**src/rtl/sync_fifo_param.sv**
```systemverilog
// Single-clock parameterised FIFO with wrap-bit pointers, threshold flags,
// sticky error flags and a choice of registered-read or first-word-fall-through output.
module sync_fifo_param #(
  parameter int DATA_W   = 8,
  parameter int DEPTH    = 16,
  parameter int AF_LEVEL = DEPTH - 2,
  parameter int AE_LEVEL = 2,
  parameter int FWFT     = 0
) (
  input  logic                     clk_single_domain,
  input  logic                     rst,
  input  logic                     wen,
  input  logic [DATA_W-1:0]        from_user,
  input  logic                     ren,
  input  logic                     clr_err,
  output logic [DATA_W-1:0]        to_the_user,
  output logic                     rvalid,
  output logic                     full,
  output logic                     empty,
  output logic                     almost_full,
  output logic                     almost_empty,
  output logic [$clog2(DEPTH):0]   count,
  output logic                     overflow,
  output logic                     underflow
);

  localparam int AW = $clog2(DEPTH);
  localparam int CW = AW + 1;
  localparam logic [CW-1:0] AF_L = CW'(AF_LEVEL);
  localparam logic [CW-1:0] AE_L = CW'(AE_LEVEL);

  logic [DATA_W-1:0] mem [DEPTH];
  logic [CW-1:0]     wr_ptr;
  logic [CW-1:0]     rd_ptr;
  logic              wr_acc;
  logic              rd_acc;

  // Flags come only from registered pointers, so no input reaches an output combinationally.
  assign empty        = (wr_ptr == rd_ptr);
  assign full         = (wr_ptr[AW-1:0] == rd_ptr[AW-1:0]) && (wr_ptr[AW] != rd_ptr[AW]);
  assign count        = wr_ptr - rd_ptr;
  assign almost_full  = (count >= AF_L);
  assign almost_empty = (count <= AE_L);

  assign wr_acc = wen && !full;
  assign rd_acc = ren && !empty;

  // NOTE: sequential state uses non-blocking assignments so every register samples pre-edge values.
  always_ff @(posedge clk_single_domain or posedge rst) begin
    if (rst) begin
      wr_ptr    <= '0;
      rd_ptr    <= '0;
      overflow  <= 1'b0;
      underflow <= 1'b0;
    end else begin
      if (wr_acc) wr_ptr <= wr_ptr + CW'(1);
      if (rd_acc) rd_ptr <= rd_ptr + CW'(1);
      // A fresh error wins over a coincident clear.
      overflow  <= (overflow  && !clr_err) || (wen && full);
      underflow <= (underflow && !clr_err) || (ren && empty);
    end
  end

  // NOTE: storage has no reset; stale words are unreachable once the pointers are cleared.
  always_ff @(posedge clk_single_domain) begin
    if (wr_acc) mem[wr_ptr[AW-1:0]] <= from_user;
  end

  generate
    if (FWFT != 0) begin : g_fwft
      // Head word is presented straight from storage; it is registered state, not an input path.
      // NOTE: every always_comb output gets a value on every path, so no latch is inferred.
      always_comb begin
        to_the_user = empty ? '0 : mem[rd_ptr[AW-1:0]];
        rvalid      = !empty;
      end
    end else begin : g_reg_read
      always_ff @(posedge clk_single_domain or posedge rst) begin
        if (rst) begin
          to_the_user <= '0;
          rvalid      <= 1'b0;
        end else begin
          rvalid <= rd_acc;
          if (rd_acc) to_the_user <= mem[rd_ptr[AW-1:0]];
        end
      end
    end
  endgenerate

endmodule

```
**config.mk**
```make
export PLATFORM = asap7
export DESIGN_NAME = sync_fifo_param
export DESIGN_NICKNAME = d
export VERILOG_FILES = /design/src/rtl/sync_fifo_param.sv
export SDC_FILE = /design/constraint.sdc
export NUM_CORES = 1
export LEC_CHECK = 0
export BUFFER_PORTS_ARGS = -buffer_cell BUFx2_ASAP7_75t_R
export CAP_MARGIN = 10
export CORE_MARGIN = 1
export CORE_UTILIZATION = 50
export CORNER = BC
export DETAILED_ROUTE_END_ITERATION = 16
export PLACE_DENSITY = 0.68
export SYNTH_ARGS = -nofsm -noshare
export SYNTH_HDL_FRONTEND = slang
export SYNTH_SLANG_ARGS = --single-unit
```
**constraint.sdc**
```tcl
# times in ps, capacitances in fF
create_clock -name clk_single_domain -period 250 [get_ports clk_single_domain]
set_input_delay 50 -clock clk_single_domain [delete_from_list [all_inputs] [get_ports clk_single_domain]]
set_output_delay 50 -clock clk_single_domain [all_outputs]
set_load 5 [all_outputs]
```
### Word-level counts from Yosys, hierarchy flattened

Memory sizes are Yosys's and may differ from the RTL's. A register that Yosys moved wholly into a read port is not among the register bits.
Index checks and enable logic that the tools add are counted.

| storage, ports and cells | value |
|---|---|
| input bits | 13 |
| flip-flop bits (word level) | 13 |
| memories kept | 1 |
| memory bits (writable) | 128 |
| ROM bits | 0 |
| bits in latches | 0 |
| output and inout port bits | 20 |
| logic and storage cells | 28 |

| operators by class | value |
|---|---|
| magnitude comparators | 2 |
| $mul | 0 |
| multiplexer cells | 2 |
| shift-type cells | 0 |
| equality and inequality tests | 3 |
| div/mod/pow operators | 0 |
| reductions and logical operators | 12 |
| bitwise gates (word level) | 0 |
| add/subtract/negate cells | 3 |

Memories:

| memory | depth | bits a word | read ports | clocked after Yosys merged registers in | write ports | RTL line | RTL |
|---|---|---|---|---|---|---|---|
| mem | 16 | 8 | 1 | 1 | 1 | 32 | `logic [DATA_W-1:0] mem [DEPTH];` |

Operators by type and width:

| operator | number |
|---|---|
| adder 5 x 1 -> 5 bit, second input constant | 2 |
| logical AND 1 bit | 7 |
| == test 5 bit | 1 |
| >= comparator 5 x 4 -> 1 bit, second input constant | 1 |
| <= comparator 5 x 2 -> 1 bit, second input constant | 1 |
| subtractor 5 bit | 1 |
| == test 4 bit | 1 |
| logical NOT 1 bit | 3 |
| logical OR 1 bit | 2 |
| 2-to-1 mux 1 bit | 2 |
| inequality test 1 bit | 1 |

### Longest topological paths before layout

Gate-level depths: netlist of run 1.

| depth | value |
|---|---|
| depth in word-level cells | 6 |
| mapped depth | 9 |
| mapped depth without buffers | 7 |

### Worst setup path before layout of run 1

OpenSTA, ideal clock, no wires.

| path | value |
|---|---|
| kind | reg2out |
| from | reg rd_ptr[0] |
| to | out almost_full |
| required time | 200.0 ps |
| arrival time | 264.3 ps |
| setup slack | -64.3 ps |
| buffers on the path | 2 |
| stages on the path, launching flop included | 8 |
| cell sequence | DFFASRHQNx1 BUFx4f BUFx2 INVx1 AND2x2 FAx1 AND2x2 AO21x1 |

| on the way | value |
|---|---|
| cells in the longest elaborated chain, start to end | 2 |

RTL lines:

| item | RTL line | RTL |
|---|---|---|
| start: declaration | 34 | `logic [CW-1:0] rd_ptr;` |
| start signal: assignment | 57 | `if (rd_acc) rd_ptr <= rd_ptr + CW'(1);` |
| subtractor 5 bit | 41 | `assign count = wr_ptr - rd_ptr;` |
| net count[1] | 22 | `output logic [$clog2(DEPTH):0] count,` |
| >= comparator 5 x 4 -> 1 bit | 42 | `assign almost_full = (count >= AF_L);` |
| end: declaration | 20 | `output logic almost_full,` |

The timed path passes the listed nets, and every way through them passes these cells.

### Worst setup path in the final report of run 1

| path | value |
|---|---|
| from | reg rd_ptr[0] |
| to | out almost_full |

| on the way | value |
|---|---|
| cells in the longest elaborated chain, start to end | 2 |

RTL lines:

| item | RTL line |
|---|---|
| subtractor 5 bit | 41 |
| >= comparator 5 x 4 -> 1 bit | 42 |

No other way between the ends.

==> results of run 1 <==
-- worst max-delay path, cell delays in order, from the launching register on --
cell and delay, ps:
DFFASRHQNx1 52, INVx5 7, AND2x4 15, FAx1 19
MAJx2 24, MAJx2 18, XNOR2x2 28, AO21x2 20
BUFx6f 14
-- state kept, by name, indices dropped and copies added, names as in the netlist --
register and flops:
to_the_user 8, wr_ptr 5, overflow 1, rd_ptr 5, rvalid 1, mem 128
underflow 1
-- per-stage QoR --
| stage | power, W | cell area [um2] |
|---|---|---|
| 6_report | 0.00644 | 119 |
| 5_1_grt | 0.00662 | 119 |
| 4_1_cts | 0.00627 | 117 |
| 3_5_place_dp | 0.00505 | 109 |
| 3_3_place_gp | 0.00502 | 109 |
| 2_1_floorplan | 0.00469 | 106 |
-- worst max path at each step --
stage / from / end / slack (ps) / cells after the start
final: rd_ptr[0]$_DFFE_PP0P_ / almost_full / -59 / 8
after global routing: rd_ptr[0]$_DFFE_PP0P_ / almost_full / -68 / 8
after CTS: rd_ptr[0]$_DFFE_PP0P_ / almost_full / -61 / 8
after detailed placement: rd_ptr[0]$_DFFE_PP0P_ / almost_full / 2 / 8
after global placement: rd_ptr[0]$_DFFE_PP0P_ / almost_full / 3 / 8
after floorplan: rd_ptr[0]$_DFFE_PP0P_ / almost_full / -40 / 7
-- cells in the final DEF, fill, tap and decap left out, types with 2 or more instances in the layout --
cell type / n
BUFx6f: 21
AO31x2: 2
OA21x2: 9
AO21x1: 123
BUFx16f: 2
AO21x2: 15
DFFHQNx1: 128
TIEHIx1: 21
XNOR2x2: 11
AND4x1: 8
AND5x2: 8
NAND2x1: 67
NOR2x1: 131
NAND2x2: 5
BUFx12: 3
AND3x1: 2
INVx6: 2
INVx1: 84
OA33x2: 16
BUFx10: 16
OA211x2: 64
BUFx24: 6
MAJx2: 2
AO22x1: 2
XOR2x2: 7
BUFx3: 28
DFFASRHQNx1: 21
INVx2: 3
BUFx2: 25
OR5x1: 3
AND2x2: 6
INVx5: 4
-- report_power, final --
group	total (W)	switching, W	internal, W
clock	0.00114	0.000391	0.000749
sequential	0.00214	0.000373	0.00177
combinational	0.00316	0.00143	0.00173
total	0.00644	0.00219	0.00425
-- cell type report --
class	instances	area, um2
multi-input combinational	487	50.0
clock inverter	6	0.860
clock buffer	26	6.33
sequential	149	45.3
fill	999	87.5
timing repair buffer	76	8.34
inverter	89	4.02
tie	21	0.919
tap	106	3.09
-- kinds of logic (layout without fill, tap and decap cells) --
logic type / after synthesis / after routing / synth area share, %
AO/OA/AOI/OAI: 231 / 231 / 22.6
flip-flops: 149 / 149 / 43.2
buffers and inverters: 155 / 197 / 9.33
XOR/XNOR: 19 / 19 / 2.92
AND/OR/NAND/NOR: 234 / 234 / 21.4
other: 1 / 21 / 0.0418
adder cells (fa/ha/maj): 3 / 3 / 0.445
-- metal layers --
metal / wire length, um / up-vias / global-route usage, %
M1: - / 2708 / -
M2: 845 / 3814 / 22.4
M6: 0 / 0 / 0
M7: 0 / - / 0
M5: 33 / 0 / 2.04
M3: 981 / 344 / 17.9
M4: 172 / 42 / 2.25
-- repair_timing --
item | in CTS | in global routing
cloned | 0 | 2
setup endpoints to repair | 8 | 56
setup buffers | 6 | 8
pin swaps | 8 | 15
gates resized for setup | 17 | 18
==> summary.md, run 1 <==
| Metric | Value |
|---|---|
| Status | complete, but fails checks |
| Failing checks | setup timing |
| First-pass iteration count of the detailed router | 4 |
| Synthesized area | 105 um2 |
| Final Util | between 50 and 60% |
| CP Capture Type | primary output |
| Most numerous cell in the Yosys netlist | NOR2x1 |
| Top cell type's share of synthesized area | between 30% and 40% |
| Asr flop ratio synth | approximately 14% |
| DRT iter0 DRCs | 194 |
| Drt drc | 0 |
| Hold Fails Final Rpt | 0 |
| Startpoint types | flip-flop |
| Actual slew at the worst max-slew pin | about 130 ps |
| Max-cap violations | 0 |
| Most frequent cells after synthesis | 131 x NOR2x1, 128 x DFFHQNx1, 124 x AO21x1 |
| GR Overflow Total | 0 |
| Critical path data required time | roughly 200 ps |
| Ratio of cells with drive above 1 in the final layout | around 30% |
| Endpoints failing setup | 8 |
| Final setup TNS | -261 ps |
| Total core area | slightly above 200 um2 |
| CTS Buffer Depth | 2 |
| Most used DFF post-synth | DFFHQNx1 |
| IO Port Bufs | 32 |
| Routed Antenna Nets | 0 |
| Origin of the worst min-delay path | ren |
| Hold path cells | 2 |
| Tcrit/Tclk final | 124% |
| Vias/cell | a little over 7 |
| Synthesized instance count | approximately 790 |
| Worst-case vdd ir drop | about 14 mV |
| Pwr dens | about 54000 nW/um2 |
| Die W | roughly 16 um |
| First-pass GRT wire length | ~3100 um |
| Synth top area cells | DFFHQNx1 36%, NOR2x1 11%, AO21x1 10% |
| Later-pin clock latency in the skew report | around 66 ps |
| Largest net degree at the start of global routing | about 130 |
| Worst r2r src | rd_ptr[0]$_DFFE_PP0P_ |
| Seq/Total Area, Yosys | ~43% |
| Final worst slack | -59.1 ps |
| Synth-to-layout area growth | 13.5% |
| Hold Path Sink | underflow$_DFF_PP0_ |
| Data arrival, critical path | 259 ps |
| Library cells used by synthesis | 32 |
| H-Tree Depth | 4 |
| Fmax | approximately 3.2 GHz |
| Die Area | roughly 270 um2 |
| Row count | 53 |
| Yosys warns | 1 |
| Hold Slack | 4.44 ps |
| Initial cell density of the core | between 50% and 60% |
| Post-layout min period | ~310 ps |
| CTS tree | done |
| Number of global-route vias before repair | around 6200 |
| Clock-pin slew on the worst setup and hold paths | 13 ps |
| CTS Hold Buffers Added | 0 |
| ANT cells | 0 |
| Final nets | about 860 |
| Worst reg2reg path depth | 8 |
| Post-detail-place hpwl | ~1300 um |
| Yosys top cell by area | DFFHQNx1 |
| Finished Layout Cells | 960 |
| P_leak | just over 70 nW |
| Fin. max-slew vios | 0 |
| Root Buffer Master | BUFx4 |
| Clock sink total | around 150 |
| Crit path kind | flip-flop to primary output |
| Max-slew headroom | between 50% and 60% |
| Inserted Clock Buffers | 17 |
| Placer Congestion | about 0.56 |
| Clock Skews | just under 8 ps |
| Hold Crit Class | input port to flip-flop |
| Total Routed Length | 2030 um |
| # placed instances | just over 900 |
| Total number of vias | slightly below 7000 |
| Critical path fanouts, max | 3 |
| Syn Area/Cell | 0.132 um2 |
| RSZ-0062 raised after global routing | true |
| Gr usage total | under 10% |
| Flops & latches, synth | approximately 150 |
| # IOs | 33 |
| Dpl ws | ~1.7 ps |
| Routed WL per cell | approximately 2.1 um |
| Reg2reg setup slack | ~5.5 ps |
| Die H | roughly 16 um |
| Crit Reg-Reg Endpoint | mem[0][5]$_DFFE_PP_ |
(Power assumes the default switching activity.)
==> run 2, diff against run 1 <==
--- a/config.mk
+++ b/config.mk
@@ -12,6 +12,7 @@
 export CORNER = BC
 export DETAILED_ROUTE_END_ITERATION = 16
 export PLACE_DENSITY = 0.68
+export SKIP_CTS_REPAIR_TIMING = 1
 export SYNTH_ARGS = -nofsm -noshare
 export SYNTH_HDL_FRONTEND = slang
 export SYNTH_SLANG_ARGS = --single-unit
==> run 2 against run 1 <==
The flow still finishes with violations (setup timing); clock skew down 1.2 ps; combinational power down 1%; cell count unchanged; maximum frequency decreased by 0.46%; register-to-register slack worse by 18 ps; global-route usage fell by 0.052 points; non-clock buffer count is the same; core utilization hardly changed; clock power is essentially flat; flip-flop and latch count unchanged; worst setup slack got worse by 1.4 ps; sequential share of layout area hardly changed; largest power group unchanged.
==> summary.md, run 2 (synthesis results as in run 1) <==
| Metric | Value |
|---|---|
| Status | complete, but fails checks |
| Failing checks | setup timing |
| Crit-path slowest cell | DFFASRHQNx1 |
| Stages on the worst setup path | 8 (unchanged) |
| Post-layout min period | 311 ps (+1.44 ps) |
| IO Port Bufs | 32 (unchanged) |
| Total Routed Length | 2040 um (+0.44%) |
| Row count | 53 (unchanged) |
| Synth-to-layout area growth | 13.5% (about the same) |
| Max-cap violations | 0 (unchanged) |
| Post-detail-place hpwl | 1300 um (unchanged) |
| Commonest non-fill, non-tap cell in the layout | NOR2x1 |
| Total power | 0.00641 W (-0.55%) |
| Hold Crit Class | input port to flip-flop |
| Ratio of cells with drive above 1 in the final layout | 30.3% (-0.12 points) |
| First-pass GRT wire length | 3100 um (-0.48%) |
| Most frequent cells in the layout | 131 x NOR2x1, 128 x DFFHQNx1, 123 x AO21x1 |
| Crit path capture | almost_full |
| Max-slew headroom | 58.4% (-0.53 points) |
| Drt drc | 0 (unchanged) |
| Inserted Clock Buffers | 17 (unchanged) |
| Final worst slack | -60.5 ps (-1.44 ps) |
| DRT iter0 DRCs | 185 (-4.6%) |
| Worst r2r src | rd_ptr[0]$_DFFE_PP0P_ |
| CTS Buffer Depth | 2 (unchanged) |
| P_leak | 71.3 nW (+0.16%) |
| Vias/cell | 7.13 (-0.93%) |
| Worst-case vdd ir drop | 13.8 mV (-0.55%) |
| # IOs | 33 (unchanged) |
| Clock sink total | 149 (unchanged) |
| CP startpoint | rd_ptr[0]$_DFFE_PP0P_ |
| Die Area | 271 um2 (unchanged) |
| Die W | 16.5 um (unchanged) |
| Worst reg2reg path depth | 9 (+1) |
| Total core area | 206 um2 (unchanged) |
| Worst path bufs/invs | 2 (unchanged) |
| Fin. max-slew vios | 0 (unchanged) |
| Final Util | 57.6% (about the same) |
| Hold Slack | 4.08 ps (-0.362 ps) |
| Layout fillers | 1002 (+0.30%) |
| Critical path fanouts, max | 3 (unchanged) |
| Critical path data required time | 200 ps (about the same) |
| Clock Skews | 6.57 ps (-1.22 ps) |
| Actual slew at the worst max-slew pin | 133 ps (+1.68 ps) |
| GR Overflow Total | 0 (unchanged) |
| Crit Reg-Reg Endpoint | to_the_user[3]$_DFFE_PP0P_ |
| Multi-input logic area | 50.0 um2 (unchanged) |
| Placer Congestion | 0.562 (unchanged) |
| Number of global-route vias before repair | 6134 (-0.36%) |
| CP peak stage delay | 53 ps (about the same) |
| CP Capture Type | primary output |
| Total number of vias | 6844 (-0.93%) |
| CTS tree | done |
| Endpoints failing setup | 14 (+6) |
| Fmax | 3.22 GHz (-0.46%) |
| Routed WL per cell | 2.13 um (+0.44%) |
| Most frequent CP cell | MAJx2 |
| ANT cells | 0 (unchanged) |
| Hold Fails Final Rpt | 0 (unchanged) |
| Reg2reg setup slack | -12 ps (-18 ps) |
| Pwr dens | 53900 nW/um2 (-0.54%) |
| Routed Antenna Nets | 0 (unchanged) |
| Initial cell density of the core | 50.8% (unchanged) |
| Top delay family on crit path | adder cells |
| Final nets | 855 (unchanged) |
| Root Buffer Master | BUFx4 |
| H-Tree Depth | 4 (unchanged) |
| Tcrit/Tclk final | 124% (+0.58 points) |
| Die H | 16.5 um (unchanged) |
| Startpoint types | flip-flop |
| RSZ-0062 raised after global routing | true |
| Crit path kind | flip-flop to primary output |
| Later-pin clock latency in the skew report | 65 ps (about the same) |
| Crit path cell chain | INVx5, AND2x4, FAx1, MAJx2, MAJx2, XNOR2x2, AO21x2, BUFx6f |
| Sequential Area | 45.3 um2 (unchanged) |
| Dpl ws | 1.72 ps (unchanged) |
| First-pass iteration count of the detailed router | 4 (unchanged) |
| Largest register FFs | 128 (unchanged) |
| Largest net degree at the start of global routing | 132 (unchanged) |
| Clock-pin slew on the worst setup and hold paths | 13 ps (about the same) |
| Gr usage total | 9.07% (-0.052 points) |
| Data arrival, critical path | 261 ps (about the same) |
-- run 2: cell count changes in the layout (fill, tap and decap cells not counted) --
cell	delta
BUFx4f	+1
INVx3	-1
INVx1	+1
BUFx2	+1
BUFx3	-2
-- run 2: through the flow --
step,cell area [um2],instances,setup TNS [ps]
CTS,116,947,-332
detailed placement,109,915,0
floorplan,106,812,-77.5
global placement,109,915,0
global route,119,960,-386
finish,119,960,-312
-- run 2: worst min-delay path by stage --
stage	from	end	slack, ps	cells past startpoint
5_1_grt	ren	underflow$_DFF_PP0_	0.4	2
2_1_floorplan	mem[10][3]$_DFFE_PP_	mem[10][3]$_DFFE_PP_	47	2
3_3_place_gp	overflow$_DFF_PP0_	overflow$_DFF_PP0_	48	2
6_report	ren	underflow$_DFF_PP0_	4	2
4_1_cts	ren	underflow$_DFF_PP0_	2	2
3_5_place_dp	overflow$_DFF_PP0_	overflow$_DFF_PP0_	48	2
-- run 2: worst register-to-register path: stages, from the launching register on --
cell         delay, ps
DFFASRHQNx1         53
BUFx3               22
BUFx3               13
BUFx4f              17
BUFx24              23
NAND2x1             46
OA211x2             22
OA33x2              20
AO21x1              14
OA21x2              16
-- run 2: where the power goes --
| part | switching (W) | leakage (nW) | total, W | internal, W |
|---|---|---|---|---|
| clock | 0.000392 | 6.75 | 0.00114 | 0.000749 |
| combinational | 0.00142 | 42.5 | 0.00312 | 0.00170 |
| sequential | 0.000372 | 22.1 | 0.00214 | 0.00177 |
| total | 0.00219 | 71.3 | 0.00641 | 0.00422 |
-- run 2: final cells by class --
type	count	area share, %
multi-input cells	487	42.1
flip-flops and latches	149	38.1
repair buffers	76	7.03
clock buffers	26	5.32
inverters	89	3.36
well taps	106	2.60
tie cells	21	0.773
clock inverters	6	0.724
-- run 2: per-layer routing --
metal	track usage (%)	up-vias	routed length [um]
M1	-	2708	-
M6	0	0	0
M4	2.25	40	168
M2	22.3	3760	857
M7	0	-	0
M3	17.7	336	983
M5	2.04	0	32
==> run 3, diff against run 2 <==
--- a/config.mk
+++ b/config.mk
@@ -7,6 +7,7 @@
 export LEC_CHECK = 0
 export BUFFER_PORTS_ARGS = -buffer_cell BUFx2_ASAP7_75t_R
 export CAP_MARGIN = 10
+export CORE_ASPECT_RATIO = 1.75
 export CORE_MARGIN = 1
 export CORE_UTILIZATION = 50
 export CORNER = BC
==> run 3 against run 2 <==
The run still ends with setup timing unresolved; cell area hardly changed; first-iteration DRC count is 10% lower; worst setup slack worse by 2.2 ps; via count hardly changed; sequential power hardly changed; clock power is 19% lower; flip-flop and latch count stayed put; hold slack better by 0.28 ps; combinational power is 2% higher; cell count is 4.3% higher; count of clock-buffer cells in the layout is 2 lower; clock skew is 1.9 ps lower; critical endpoint unchanged; largest cell class unchanged.
==> summary.md, run 3 (synthesis results as in run 1) <==
| Metric | Value |
|---|---|
| Worst r2r src | rd_ptr[2]$_DFFE_PP0P_ |
| Status | complete, but fails checks |
| Vias/cell | 6.83 (-4.2%) |
| Data arrival, critical path | 263 ps (+2 ps) |
| Total core area | 206 um2 (about the same) |
| Final nets | 862 (+0.82%) |
| Root Buffer Master | BUFx4 |
| Hold Crit Class | input port to flip-flop |
| First-pass iteration count of the detailed router | 4 (unchanged) |
| RSZ-0062 raised after global routing | true |
| Total number of vias | 6839 (-0.073%) |
| Crit path capture | almost_full |
| Fin. max-slew vios | 0 (unchanged) |
| Row count | 70 (+32%) |
| Fin area | 119 um2 (about the same) |
| Fmax | 3.20 GHz (-0.70%) |
| Critical path data required time | 200 ps (about the same) |
| Startpoint types | flip-flop |
| Synth-to-layout area growth | 13.5% (about the same) |
| Worst reg2reg path depth | 8 (-1) |
| Max-cap violations | 0 (unchanged) |
| Critical path fanouts, max | 3 (unchanged) |
| Most frequent cells in the layout | 131 x NOR2x1, 128 x DFFHQNx1, 123 x AO21x1 |
| Pwr dens | 52700 nW/um2 (-2.3%) |
| Layout fillers | 1023 (+2.1%) |
| ANT cells | 0 (unchanged) |
| Drt drc | 0 (unchanged) |
| Placer Congestion | 0.591 (+5.1%) |
| CP Capture Type | primary output |
| Crit path kind | flip-flop to primary output |
| Ratio of cells with drive above 1 in the final layout | 31.5% (+1.1 points) |
| Worst-case vdd ir drop | 29.3 mV (+110%) |
| Post-layout min period | 313 ps (+2.19 ps) |
| Number of global-route vias before repair | 6228 (+1.5%) |
| IO Port Bufs | 32 (unchanged) |
| Hold Fails Final Rpt | 0 (unchanged) |
| Die W | 12.9 um (-21%) |
| Tcrit/Tclk final | 125% (+0.88 points) |
| DRT iter0 DRCs | 166 (-10%) |
| Most frequent CP cell | MAJx2 |
| Clock sink total | 149 (unchanged) |
| H-Tree Depth | 4 (unchanged) |
| Hold Slack | 4.36 ps (+0.284 ps) |
| Die H | 21.1 um (+28%) |
| Commonest non-fill, non-tap cell in the layout | NOR2x1 |
| Inserted Clock Buffers | 17 (unchanged) |
| Routed WL per cell | 2.04 um (-4.0%) |
| CP startpoint | rd_ptr[0]$_DFFE_PP0P_ |
| P_leak | 70.5 nW (-1.1%) |
| Max-slew headroom | 59.1% (+0.76 points) |
| Crit-path slowest cell | DFFASRHQNx1 |
| Initial cell density of the core | 50.8% (about the same) |
| Failing checks | setup timing |
| GR Overflow Total | 0 (unchanged) |
| First-pass GRT wire length | 3090 um (-0.26%) |
| CP peak stage delay | 52 ps (about the same) |
| CTS tree | done |
| Gr usage total | 8.88% (-0.20 points) |
| Later-pin clock latency in the skew report | 64 ps (about the same) |
| Largest net degree at the start of global routing | 132 (unchanged) |
| Endpoints failing setup | 9 (-5) |
| Total Routed Length | 2040 um (about the same) |
| Final worst slack | -62.7 ps (-2.19 ps) |
| Die Area | 274 um2 (+0.85%) |
| Actual slew at the worst max-slew pin | 131 ps (-2.42 ps) |
| Crit Reg-Reg Endpoint | mem[5][6]$_DFFE_PP_ |
| Crit path cell chain | INVx5, AND2x4, FAx1, MAJx2, MAJx2, XNOR2x2, AO21x2, BUFx6f |
| Largest register FFs | 128 (unchanged) |
| # IOs | 33 (unchanged) |
| Reg2reg setup slack | -0.8 ps (+11 ps) |
| Clock Skews | 4.71 ps (-1.86 ps) |
| Placed inst area | 109 um2 (+0.21%) |
| Routed Antenna Nets | 0 (unchanged) |
| Post-detail-place hpwl | 1350 um (+4.0%) |
| CTS Buffer Depth | 2 (unchanged) |
| Clock-pin slew on the worst setup and hold paths | 12 ps (about the same) |
## run 3: cell count changes in the layout (fill, tap and decap cells not counted), sizes merged
cell | before | now
INV | 94 | 97
CKINVDC | 1 | 0
BUF | 102 | 107
## run 3: worst min-delay path by stage
stage | from | slack [ps] | to | depth (start not counted)
final | clr_err | 4 | overflow$_DFF_PP0_ | 3
after global routing | clr_err | 2 | overflow$_DFF_PP0_ | 3
after CTS | ren | 2 | underflow$_DFF_PP0_ | 2
after detailed placement | overflow$_DFF_PP0_ | 48 | overflow$_DFF_PP0_ | 2
after global placement | mem[10][3]$_DFFE_PP_ | 48 | mem[10][3]$_DFFE_PP_ | 2
after floorplan | mem[10][3]$_DFFE_PP_ | 47 | mem[10][3]$_DFFE_PP_ | 2
## run 3: where the power goes
group,internal (W),switching [W],total [W]
Clock,0.000553,0.000373,0.000926
Sequential,0.00177,0.000379,0.00215
Combinational,0.00176,0.00143,0.00319
Total,0.00408,0.00218,0.00626
## run 3: area by class of cell
type / count / area, um2 / area share [%]
Clock buffer: 24 / 4.77 / 4.01
Clock inverter: 8 / 0.729 / 0.613
Inverter: 89 / 4.02 / 3.38
Multi-Input combinational cell: 487 / 50.2 / 42.2
Sequential cell: 149 / 45.3 / 38.1
Tap cell: 140 / 4.08 / 3.43
Tie cell: 21 / 0.919 / 0.772
Timing Repair Buffer: 83 / 8.92 / 7.50
## run 3: through the flow
stage	instances	util (%)	setup slack, ps	total power, W	TNS, ps
floorplan	812	-	-39.8	0.00469	-77.5
global placement	947	53.1	2.00	0.00500	0
detailed placement	947	53.1	0.626	0.00503	0
CTS	979	55.7	-67.1	0.00594	-333
global route	1001	57.7	-71.4	0.00645	-377
finish	1001	57.7	-62.7	0.00626	-300
## run 3: critical path: cells and delay by family (launching register included)
kind / cells / cell delay [ps]
flops: 1 / 52
simple gates: 1 / 15
xor+xnor: 1 / 28
fa+ha+maj: 3 / 62
compound gates: 1 / 20
buf+inv: 2 / 21
## run 3: routing by layer
layer	vias up	routed length, um	global-route usage (%)	share of wire [%]
M7	-	0	0	0
M6	0	0	0	0
M5	0	26	2.11	1.3
M4	21	164	2.22	8.0
M3	342	1120	19.8	55
M2	3755	727	18.7	36
M1	2721	-	-	-
